--- src/rtl/id_stage_reg.sv ---
// IF/ID pipeline register: holds the fetched instruction and PC behind a
// valid/ready handshake and registers the primary opcode decode.
module id_stage_reg #(
  parameter int unsigned     XLEN     = 32,
  parameter logic [XLEN-1:0] RESET_PC = 32'h0000_0000
) (
  input  logic            clk,
  input  logic            rst_n,
  input  logic            in_valid,
  output logic            in_ready,
  input  logic [XLEN-1:0] in_instr,
  input  logic [XLEN-1:0] in_pc,
  input  logic            flush,
  output logic            out_valid,
  input  logic            out_ready,
  output logic [XLEN-1:0] pc_q,
  output logic [XLEN-1:0] instr_q,
  output logic [24:0]     imm,
  output logic [2:0]      immsrc,
  output logic            imm_used,
  output logic [4:0]      rd,
  output logic [4:0]      rs1,
  output logic [4:0]      rs2,
  output logic [2:0]      funct3,
  output logic            illegal
);

  localparam logic [2:0] IMM_I = 3'b000;
  localparam logic [2:0] IMM_S = 3'b001;
  localparam logic [2:0] IMM_U = 3'b010;
  localparam logic [2:0] IMM_B = 3'b101;
  localparam logic [2:0] IMM_J = 3'b110;

  // Returns {illegal, imm_used, immsrc} for a major opcode.
  function automatic logic [4:0] decode_op(input logic [6:0] op);
    logic [4:0] d;
    case (op)
      7'b0000011, 7'b0010011,
      7'b1100111, 7'b1110011: d = {1'b0, 1'b1, IMM_I};
      7'b0100011:             d = {1'b0, 1'b1, IMM_S};
      7'b1100011:             d = {1'b0, 1'b1, IMM_B};
      7'b0110111, 7'b0010111: d = {1'b0, 1'b1, IMM_U};
      7'b1101111:             d = {1'b0, 1'b1, IMM_J};
      7'b0110011, 7'b0001111: d = {1'b0, 1'b0, IMM_I};
      default:                d = {1'b1, 1'b0, IMM_I};
    endcase
    return d;
  endfunction

  logic            out_valid_r;
  logic [XLEN-1:0] pc_r;
  logic [XLEN-1:0] instr_r;
  logic [2:0]      immsrc_r;
  logic            imm_used_r;
  logic            illegal_r;
  logic            load_s;
  logic [4:0]      dec_s;

  assign in_ready = !out_valid_r || out_ready;
  assign load_s   = in_valid && in_ready && !flush;
  assign dec_s    = decode_op(in_instr[6:0]);

  // Pipeline state: flush beats load, load beats consume, otherwise hold.
  always_ff @(posedge clk or negedge rst_n) begin
    if (!rst_n) begin
      out_valid_r <= 1'b0;
      pc_r        <= RESET_PC;
      instr_r     <= {XLEN{1'b0}};
      immsrc_r    <= 3'b000;
      imm_used_r  <= 1'b0;
      illegal_r   <= 1'b0;
    end else if (flush) begin
      out_valid_r <= 1'b0;
    end else if (load_s) begin
      out_valid_r <= 1'b1;
      pc_r        <= in_pc;
      instr_r     <= in_instr;
      illegal_r   <= dec_s[4];
      imm_used_r  <= dec_s[3];
      immsrc_r    <= dec_s[2:0];
    end else if (out_ready) begin
      out_valid_r <= 1'b0;
    end else begin
      out_valid_r <= out_valid_r;
    end
  end

  assign out_valid = out_valid_r;
  assign pc_q      = pc_r;
  assign instr_q   = instr_r;
  assign immsrc    = immsrc_r;
  assign imm_used  = imm_used_r;
  assign illegal   = illegal_r;
  // Field slices of the held word; sign extension is left to the extender.
  assign imm       = instr_r[31:7];
  assign rd        = instr_r[11:7];
  assign rs1       = instr_r[19:15];
  assign rs2       = instr_r[24:20];
  assign funct3    = instr_r[14:12];

endmodule

--- config.mk ---
export PLATFORM = ihp-sg13g2
export DESIGN_NAME = id_stage_reg
export DESIGN_NICKNAME = d
export VERILOG_FILES = /design/src/rtl/id_stage_reg.sv
export SDC_FILE = /design/constraint.sdc
export NUM_CORES = 1
export LEC_CHECK = 0
export BUFFER_PORTS_ARGS = -buffer_cell sg13g2_buf_2
export CAP_MARGIN = 20
export CORE_UTILIZATION = 50
export DETAILED_ROUTE_END_ITERATION = 8
export GPL_TIMING_DRIVEN = 0
export PLACE_DENSITY = 0.9
export SYNTH_ARGS = -nofsm -noshare
export SYNTH_HDL_FRONTEND = slang
export SYNTH_SLANG_ARGS = --single-unit
export TNS_END_PERCENT = 1
--- constraint.sdc ---
create_clock -name clk -period 1.5 [get_ports clk]
set_input_delay 0.075 -clock clk [delete_from_list [all_inputs] [get_ports clk]]
set_output_delay 0.075 -clock clk [all_outputs]
set_load 0.01 [all_outputs]
After elaboration in Yosys (flattened, before gate mapping)
Cells that the tools add are included.
{"block": "word_totals", "reg_bits": 70, "elab_cells": 32, "inputBits": 69, "output_inout_bits": 114}
{"block": "op_classes", "reduce_logical": 10, "muxes": 4, "eq_ne": 11, "bitwise": 1}
{"cell": "5-bit case mux with 6 select lines", "count": 1}
{"cell": "7-bit == test, second input constant", "count": 4}
{"cell": "7-bit by 6-bit == test with 1-bit output, second input constant", "count": 3}
{"cell": "7-bit by 5-bit == test with 1-bit output, second input constant", "count": 2}
{"cell": "7-bit by 2-bit == test with 1-bit output, second input constant", "count": 1}
{"cell": "7-bit by 4-bit == test with 1-bit output, second input constant", "count": 1}
{"cell": "2-bit OR reduction", "count": 2}
{"cell": "4-bit OR reduction", "count": 1}
{"cell": "1-bit two-way mux", "count": 3}
{"cell": "3-bit nonzero test", "count": 1}
{"cell": "1-bit logical AND", "count": 2}
{"cell": "1-bit logical NOT", "count": 2}
{"cell": "2-bit AND reduction", "count": 1}
{"cell": "1-bit logical OR", "count": 1}
{"cell": "1-bit NOT", "count": 1}

Logic depth before layout (Yosys ltp)
Gate-level depths: netlist (run 1).
{"block": "logic_depth", "ltp_word": 6, "depth_mapped": 6, "depth_no_buf": 4}

Least setup slack after synthesis (run 1)
Ideal clock, no wire load.
{"block": "synth_timing", "path_type": "reg2reg", "startpoint": "reg out_valid_r (netlist: out_valid)", "endpoint": "reg instr_r[10] (netlist: instr_q[10])", "path_buffers": 2, "stages_incl_launch_ff": 6, "synth_period_minus_slack_ps": 816, "required_time_ps": 1378, "slack_ps": 684, "arrival_time_ps": 694, "setup_ps": 122, "path_cell_list": "dfrbpq_1 > nand2b_2 > and2_1 > buf_8 > buf_16 > mux2_1"}
{"block": "synth_between", "elab_chain_len": 5}
{"element": "start: declaration", "line_no": "50", "source": "logic out_valid_r;"}
{"element": "start signal: assignment", "line_no": "84", "source": "out_valid_r <= out_valid_r;"}
{"element": "1-bit logical NOT", "line_no": "59", "source": "assign in_ready = !out_valid_r || out_ready;"}
{"element": "1-bit logical OR", "line_no": "59"}
{"element": "via in_ready", "line_no": "10", "source": "output logic in_ready,"}
{"element": "1-bit logical AND (2 in series)", "line_no": "60", "source": "assign load_s = in_valid && in_ready && !flush;"}
{"element": "2-bit AND reduction (no line)"}
{"element": "end signal: assignment", "line_no": "68", "source": "instr_r <= {XLEN{1'b0}};"}
{"element": "end signal: assignment", "line_no": "77", "source": "instr_r <= in_instr;"}
{"element": "end: declaration", "line_no": "52", "source": "logic [XLEN-1:0] instr_r;"}
The timed path passes the listed nets, and every way through them passes these cells.
A chain may end at the register's enable or synchronous reset.

Worst setup path after layout (run 1)
{"block": "layout_timing", "startpoint": "in flush", "endpoint": "reg instr_r[9] (netlist: instr_q[9])"}
{"block": "layout_between", "elab_chain_len": 3, "word_cells_on_any_way": 4, "classes_between": "bitwise (1); reduce/logical (3)"}
{"element": "start: declaration", "line_no": "13", "source": "input logic flush,"}
{"element": "1-bit logical NOT", "line_no": "60"}
{"element": "1-bit logical AND", "line_no": "60"}
{"element": "2-bit AND reduction (no line) (*)"}
Mark *: on every way between the ends. The rest lies on a longest branch, timed or not.

==> out/metrics.cfg, run 1 <==
[global_route]
grt_overflow_total=0
antenna_found_initial=0
grt_pass1_wl_um=24100
grt_max_degree=17
gr-usage-all-layers_pct=11.5
grt_pass1_vias=2957

[pwr]
power.density_nw_per_um2=611
p_leak_nw=216
ir_drop_mv=6.79

[synthesis]
synth_area_leader_cell=dfrbpq_1
synth_fp_nets=294
ys_top_cells_by_count=dfrbpq_1 (70), mux2_1 (65), buf_1 (43)
ys.flop_type=dfrbpq_1
syn_area_sq_um=5590
synthTopCellsByArea=dfrbpq_1 (61%), mux2_1 (21%), buf_1 (5.6%), buf_16 (4.9%), nand2_1 (0.91%)
synthCells=225
avgSynthCellArea_sq_um=24.8
yosysSeqAreaShare_pct=61.3
synthMostInstantiatedCell=dfrbpq_1
yosys_warnings=1
ys_ff_latch=70
synth_top_cell_area_share_pct=61.3
ys_types=24

[clock_network]
cts_inserted_buffers=17
cts_tree=built
clkSinkCount=70
cts_root_buf=buf_4
cts.path.max_buffers=2
clk_pin_slew_worst_paths_ns=0.03
clkLatencyLatePin_ns=0.33
cts_max_level=4

[cells_and_area]
syn2layout_area_growth_pct=59.3
diodes=0
fin_cells=519
nets=580
layout-drive-gt1-share_pct=40.5
utilization_pct=83.0

[timing]
clock_skew_ns=0.00677
worst_pin_slew_ns=0.249
min_period_over_period_pct=91.0
rsz0062_at_grt=false
min_period_ns=1.37
max_slew_margin_pct=90.1
drv_fanout=1
fmax_ghz=0.732
finalSetupViolations=0
maxSlewViolCount=0
tns_ns=0
hold_viol=0
whs_ns=0.0497

[route]
wl_metal2_um=9810
drt-vias-per-instance=5.39
wl_per_cell_um=31.7
first_pass_iters=4
drc=0
ant_nets=0
initialDrtViolationCount=231
maxUsedRoutingLayer=Metal5
wirelength_um=16400
wl_metal4_um=475
wl_metal3_um=6140
vias=2800

[die]
pin_count=183
coreArea_sq_um=10700
nWellTaps=0
dieArea_sq_um=19800
die_h_um=141
num_rows=27
dieWidth_um=141
floorplan.initialDensity_pct=52.1

[status]
violations=fanout limit
status=finished, violations left

[critical_path]
crit_type=in2reg
worstPathCellList=dlygate4sd3_1, buf_2, nor2b_2, and2_1, buf_8, buf_2, buf_16, buf_1, mux2_1
crit_buf_inv=6
slowest_delay_ns=0.36
crit_path_frequent_cell=buf_2
start_kind=primary input
end_kind=register
crit_required_ns=1.71
crit_family=buffers and inverters
cp_data_arrival_time_ns=1.58
critPathMaxFanout=8
crit_slowest_cell=dlygate4sd3_1

[place]
placed_cells=426
portBuffers=182
dpl.hpwl_um=10900
place_congestion=0.602

[worst_hold_path]
holdCritPathClass=in2async

[flow_run]
cap_viol_max_count=0

## worst paths after layout
kind | startpoint | end | slack, ns | cells past startpoint
max in group asynchronous | rst_n | imm_used$_DFFE_PN0P_ | 0.65 | 5
worst max register to register | out_valid$_DFFE_PN0P_ | instr_q[9]$_DFFE_PN0P_ | 0.14 | 7
worst min-delay path | rst_n | pc_q[28]$_DFFE_PN0P_ | 0.05 | 2
worst max-delay path | flush | instr_q[9]$_DFFE_PN0P_ | 0.13 | 9
min in group clk | in_valid | instr_q[0]$_DFFE_PN0P_ | 0.13 | 4
worst min register to register | immsrc[2]$_DFFE_PN0P_ | immsrc[2]$_DFFE_PN0P_ | 0.29 | 2
## area by class of cell
cell class,count,area (sq um)
multi-input combinational,103,1540
clock inverter,10,54.4
clock buffer,17,392
buffer,51,617
timing repair buffer,267,2870
sequential,70,3430
fill,351,1820
inverter,1,5.44
## placed cells by master, fill, tap and decap left out
cell type | netlist | final
nand3_1 | 2 | 2
and3_1 | 1 | 1
nor3_1 | 1 | 1
inv_1 | 1 | 11
buf_8 | 1 | 17
nand2_1 | 7 | 7
o21ai_1 | 5 | 5
and2_1 | 3 | 3
nor2_1 | 4 | 4
dlygate4sd3_1 | 0 | 66
xnor2_1 | 1 | 1
nand2b_1 | 3 | 3
nand3b_1 | 2 | 2
nand4_1 | 2 | 2
buf_16 | 6 | 6
nor2b_2 | 1 | 1
dfrbpq_1 | 70 | 70
a21oi_1 | 2 | 2
nor4_1 | 1 | 1
mux2_1 | 65 | 65
buf_1 | 43 | 61
nand2b_2 | 1 | 1
buf_4 | 0 | 1
buf_2 | 1 | 184
nor2b_1 | 1 | 1
a21o_1 | 1 | 1
## repair_timing
action	CTS	global route
endpoints found under the hold margin	67	0
hold buffers	66	0
gates resized for setup	1	0
setup endpoints to repair	38	0
setup buffers	0	0
## cell families after synthesis
logic type	share of synthesized area, %
xor gates and xnor gates	0.260
and+or+nand+nor	4.80
AOI/OAI and AO/OA	1.36
muxes	21.1
DFF	61.3
buffers and inverters	11.1
## flip-flops by register name, indices dropped and copies added, names as in the netlist
register	flops
illegal	1
immsrc	3
imm_used	1
instr_q	32
out_valid	1
pc_q	32
## worst register-to-register path: stages (launching register included)
cell and delay, ns:
dfrbpq_1 0.19, nand2b_2 0.05, and2_1 0.10, buf_8 0.08, buf_2 0.23, buf_16 0.14, buf_1 0.22, mux2_1 0.23
## report_power, final
part | internal, W | switching [W]
clock | 0.000823 | 0.000534
sequential | 0.00285 | 0.000134
combinational | 0.000638 | 0.000460
## per-stage QoR
stage | setup slack (ns) | power, W | area [sq um]
3_5_place_dp | -0.0759 | 0.00396 | 7380
4_1_cts | 0.133 | 0.00540 | 8910
6_report | 0.135 | 0.00544 | 8910
3_3_place_gp | 0.343 | 0.00390 | 7240
2_1_floorplan | 0.684 | 0.00340 | 5590
5_1_grt | 0.0580 | 0.00563 | 8910
## layer usage
layer | vias to the layer above | GRT usage, %
Metal1 | 1370 | -
Metal2 | 1344 | 33.1
Metal3 | 84 | 14.7
Metal4 | 2 | 0.283
Metal5 | - | 0
Power figures use the tool's default switching activity.
==> run 2, diff against run 1 <==
- REMOVE_ABC_BUFFERS: not set -> 1
==> run 2 against run 1 <==
Against the previous run:
- global-route usage is 0.57 points lower
- highest routed layer is now Metal4
- non-clock buffer count is 46 lower
- sequential power hardly changed
- setup slack worse by 0.032 ns
- combinational power is 12% lower
- register-to-register slack hardly changed
- via count is 7.1% lower
- the run still ends with fanout limit unresolved
- largest power group unchanged
- critical path depth is 1 lower
==> out/metrics.cfg, run 2 (synthesis results as in run 1) <==
[status]
status=finished, violations left
violations=fanout limit

[worst_hold_path]
holdCritPathClass=in2reg
holdPathStages=2

[cells_and_area]
most-common-layout-cells=buf_2 (183), dfrbpq_1 (70), mux2_1 (65), dlygate4sd3_1 (65), buf_1 (24)
mostFrequentLayoutCell=buf_2
utilization_pct=77.5
layout-drive-gt1-share_pct=42.7
syn2layout_area_growth_pct=48.8
fillers=420
nets=534
diodes=0

[critical_path]
end_kind=register
crit_type=in2reg
start_kind=primary input
cp_num_cells=8
crit_buf_inv=5
crit_required_ns=1.71
reg2reg_depth=6
crit_slowest_cell=dlygate4sd3_1
crit_family=buffers and inverters
cp_data_arrival_time_ns=1.60
critPathMaxFanout=8
slowest_delay_ns=0.37
worstPathCellList=dlygate4sd3_1, buf_2, nor2b_2, and2_1, buf_1, buf_2, buf_1, mux2_1

[global_route]
grt_max_degree=17
grt_pass1_vias=2642
grt_overflow_total=0
gr-usage-all-layers_pct=10.9
metal4_usage_pct=0.873
grt_pass1_wl_um=23000
metal3_usage_pct=13.2
antenna_found_initial=0
metal2_usage_pct=31.9
grt_busiest_layer=Metal2

[pwr]
clkPwrFrac_pct=25.5
power.switching_w=0.00108
p_leak_nw=235
power.density_nw_per_um2=638
ir_drop_mv=4.37
p_sw_share_pct=20.4
p_seq_share_pct=56.4
comb_power_share_pct=18.2
power_report.internal_total_w=0.00423

[die]
die_h_um=141
pin_count=183
dieArea_sq_um=19800
dieWidth_um=141
floorplan.initialDensity_pct=52.1
nWellTaps=0
coreArea_sq_um=10700
num_rows=27

[clock_network]
cts_setup_buffers=0
cts_root_buf=buf_4
cts_max_level=4
clk_pin_slew_worst_paths_ns=0.03
clkLatencyLatePin_ns=0.33
cts_tree=built
clkSinkCount=70
cts.path.max_buffers=2
cts_inserted_buffers=17

[timing]
clock_skew_ns=0.00342
hold_viol=0
maxSlewViolCount=0
fmax_ghz=0.716
worst_pin_slew_ns=0.244
min_period_ns=1.40
whs_ns=0.0302
min_period_over_period_pct=93.1
finalSetupViolations=0
rsz0062_at_grt=false
drv_fanout=1
max_slew_margin_pct=90.3

[route]
drt-vias-per-instance=5.50
first_pass_iters=5
wirelength_um=15800
wl_metal2_um=9870
wl_metal4_um=478
wl_metal3_um=5500
ant_nets=0
initialDrtViolationCount=250
wl_per_cell_um=33.5
vias=2600
drc=0

[flow_run]
cap_viol_max_count=0

[place]
dpl.hpwl_um=10800
portBuffers=182
place_congestion=0.515

## run 2: stage by stage
stage          instance area [sq um]  power (W)  TNS [ns]  instances  setup WS (ns)
3_3_place_gp                    6620    0.00381    -28.77        356         -0.492
2_1_floorplan                   4970    0.00331     -8.59        174         -0.157
6_report                        8320    0.00531         0        473          0.103
5_1_grt                         8320    0.00549         0        473         0.0531
3_5_place_dp                    6810    0.00384         0        381         0.0475
4_1_cts                         8310    0.00528         0        473         0.0572
## run 2: worst reg2reg max path: stages (launching register included)
cell and delay, ns:
dfrbpq_1 0.19, nand2b_2 0.05, and2_1 0.12, buf_1 0.21, buf_2 0.21, buf_1 0.23, mux2_1 0.23
## run 2: path summary, 6_finish.rpt
path / to / start / slack [ns]
worst max-delay path: instr_q[17]$_DFFE_PN0P_ / flush / 0.10
worst min-delay path: instr_q[3]$_DFFE_PN0P_ / in_instr[3] / 0.03
worst max register to register: instr_q[17]$_DFFE_PN0P_ / out_valid$_DFFE_PN0P_ / 0.14
worst min register to register: immsrc[2]$_DFFE_PN0P_ / immsrc[2]$_DFFE_PN0P_ / 0.28
max in group asynchronous: pc_q[1]$_DFFE_PN0P_ / rst_n / 0.86
min in group asynchronous: pc_q[19]$_DFFE_PN0P_ / rst_n / 0.06
## run 2: final cells by class
cell class,instances,area [sq um],area share [%]
Sequential cell,70,3430,41.2
Timing Repair Buffer,272,2900,34.8
Multi-Input combinational cell,103,1540,18.5
Clock buffer,17,392,4.71
Clock inverter,10,54.4,0.655
Inverter,1,5.44,0.0655
## run 2: power groups by stage
stage / Combinational [W] / Clock (W) / Sequential [W]
2_1_floorplan: 0.000223 / 0 / 0.00308
3_3_place_gp: 0.000829 / 0 / 0.00298
3_5_place_dp: 0.000844 / 0 / 0.00300
4_1_cts: 0.000953 / 0.00135 / 0.00298
5_1_grt: 0.00102 / 0.00145 / 0.00301
6_report: 0.000963 / 0.00135 / 0.00299
## run 2: what timing repair did
item | 4_1_cts | 5_1_grt
gates resized for setup | 0 | 1
endpoints found under the setup margin | 0 | 8
hold endpoints to repair | 67 | 0
hold buffers | 65 | 0
## run 2: per-layer routing
layer	share of wire, %	up-vias
Metal3	35	67
Metal5	0	-
Metal1	-	1279
Metal2	62	1254
Metal4	3.0	0
==> run 3, diff against run 2 <==
--- a/config.mk
+++ b/config.mk
@@ -9,2 +9,3 @@
 export CAP_MARGIN = 20
+export CORE_MARGIN = 22
 export CORE_UTILIZATION = 50
--- a/constraint.sdc
+++ b/constraint.sdc
@@ -3,2 +3,2 @@
 set_output_delay 0.075 -clock clk [all_outputs]
-set_load 0.01 [all_outputs]
+set_load 0.05 [all_outputs]
==> run 3 against run 2 <==
Against the previous run:
- the run still ends with fanout limit unresolved
- critical endpoint is now instr_q[20]$_DFFE_PN0P_
- combinational power grew 77%
- flip-flop and latch count is the same
- clock skew grew 0.00069 ns
- setup slack gained 0.011 ns
- maximum frequency grew 0.79%
- final cell count grew 0.42%
- wire length grew 5.4%
- non-clock buffer count grew 2
- count of clock-buffer cells in the layout is the same
==> out/metrics.cfg, run 3 (synthesis results as in run 1) <==
[status]
status=finished, violations left
violations=fanout limit

[global_route]
grt_pass1_vias=2760
grt_max_degree=17
grt_pass1_wl_um=23500
gr-usage-all-layers_pct=10.1
grt_overflow_total=0
antenna_found_initial=0

[cells_and_area]
syn2layout_area_growth_pct=49.1
multi_input_area_sq_um=1540
stdcell_area_sq_um=8340
regArea_sq_um=3430
layout-drive-gt1-share_pct=42.3
fillers=391
mostFrequentLayoutCell=buf_2
diodes=0
nets=536
most-common-layout-cells=buf_2 (182), dfrbpq_1 (70), dlygate4sd3_1 (66)

[route]
vias=2638
wl_metal2_um=9830
wl_metal4_um=535
drt-vias-per-instance=5.55
wl_per_cell_um=35.2
drc=0
wirelength_um=16700
wl_metal3_um=6330
first_pass_iters=4
ant_nets=0
initialDrtViolationCount=242

[pwr]
p_leak_nw=243
power.density_nw_per_um2=724
p_total_w=0.00604
ir_drop_mv=8.45

[critical_path]
reg2reg_depth=6
crit_slowest_cell=dlygate4sd3_1
critPathMaxFanout=8
cp_data_arrival_time_ns=1.59
slowest_delay_ns=0.36
end_kind=register
crit_path_frequent_cell=buf_1
crit_type=in2reg
worstPathCellList=dlygate4sd3_1, buf_2, nor2b_2, and2_1, buf_1, buf_1, buf_1, mux2_1
start_kind=primary input
crit_required_ns=1.70

[place]
dp_slack_ns=0.118
place_congestion=0.601
post_dp_cell_area_sq_um=6810
portBuffers=182
dpl.hpwl_um=11400

[clock_network]
cts_inserted_buffers=17
cts_resized=0
clkSinkCount=70
clk_pin_slew_worst_paths_ns=0.03
cts_root_buf=buf_4
clkLatencyLatePin_ns=0.32
cts.path.max_buffers=2
cts_tree=built
cts_max_level=4

[timing]
worst_slack_ns=0.114
rsz0062_at_grt=false
fmax_ghz=0.721
clock_skew_ns=0.00411
worst_pin_slew_ns=0.251
whs_ns=0.258
min_period_ns=1.39
drv_fanout=1
min_period_over_period_pct=92.4
hold_viol=0
max_slew_margin_pct=90.0
maxSlewViolCount=0
finalSetupViolations=0

[die]
die_h_um=150
dieArea_sq_um=22400
coreArea_sq_um=10800
nWellTaps=0
num_rows=27
floorplan.initialDensity_pct=51.9
dieWidth_um=150
pin_count=183

[worst_hold_path]
holdCritPathClass=in2reg
holdPathStages=6

[flow_run]
cap_viol_max_count=0

==> run 3: cell types whose count changed in the layout (fill, tap and decap cells not counted), sizes merged <==
| cell | before | now |
|---|---|---|
| dlygate4sd3 | 65 | 66 |
| buf | 224 | 225 |
==> run 3: worst paths after layout <==
| path | startpoint | end | slack [ns] |
|---|---|---|---|
| min | out_ready | immsrc[1]$_DFFE_PN0P_ | 0.26 |
| min reg2reg | immsrc[0]$_DFFE_PN0P_ | immsrc[0]$_DFFE_PN0P_ | 0.29 |
| max in group asynchronous | rst_n | pc_q[23]$_DFFE_PN0P_ | 0.63 |
| max | flush | instr_q[20]$_DFFE_PN0P_ | 0.11 |
| max reg2reg | out_valid$_DFFE_PN0P_ | instr_q[20]$_DFFE_PN0P_ | 0.14 |
| min in group asynchronous | rst_n | instr_q[5]$_DFFE_PN0P_ | 0.30 |
==> run 3: layer usage <==
| layer | share of wire [%] | vias up | global-route usage [%] |
|---|---|---|---|
| Metal1 | - | 1281 | - |
| Metal2 | 59 | 1272 | 28.6 |
| Metal3 | 38 | 82 | 13.3 |
| Metal4 | 3.2 | 3 | 0.506 |
| Metal5 | 0.048 | - | 0 |
==> run 3: timing repair <==
action / CTS / global route
hold buffers: 65 / 1
setup buffers: 0 / 0
hold endpoints to repair: 65 / 1
==> run 3: power by group <==
group	internal, W	total, W	switching (W)
combinational	0.000566	0.00170	0.00113
sequential	0.00285	0.00299	0.000136
clock	0.000821	0.00135	0.000525
total	0.00424	0.00604	0.00180
==> run 3: cell type report <==
| cell class | count | area share, % |
|---|---|---|
| Clock buffer | 17 | 4.70 |
| Clock inverter | 10 | 0.653 |
| Inverter | 1 | 0.0653 |
| Multi-Input combinational cell | 103 | 18.5 |
| Sequential cell | 70 | 41.1 |
| Timing Repair Buffer | 274 | 35.0 |
==> run 3: per-stage QoR <==
| stage | cells | util (%) | TNS (ns) |
|---|---|---|---|
| floorplan | 174 | - | -23.91 |
| detailed placement | 382 | 63.2 | 0 |
| CTS | 474 | 77.2 | 0 |
| finish | 475 | 77.4 | 0 |
| global route | 475 | 77.4 | 0 |
| global placement | 356 | 61.5 | -27.77 |
==> run 3: worst max-delay path: cells and delay by family <==
family	cells	cell delay (ns)
buf+inv	5	1.11
mux	1	0.23
simple gates	2	0.17
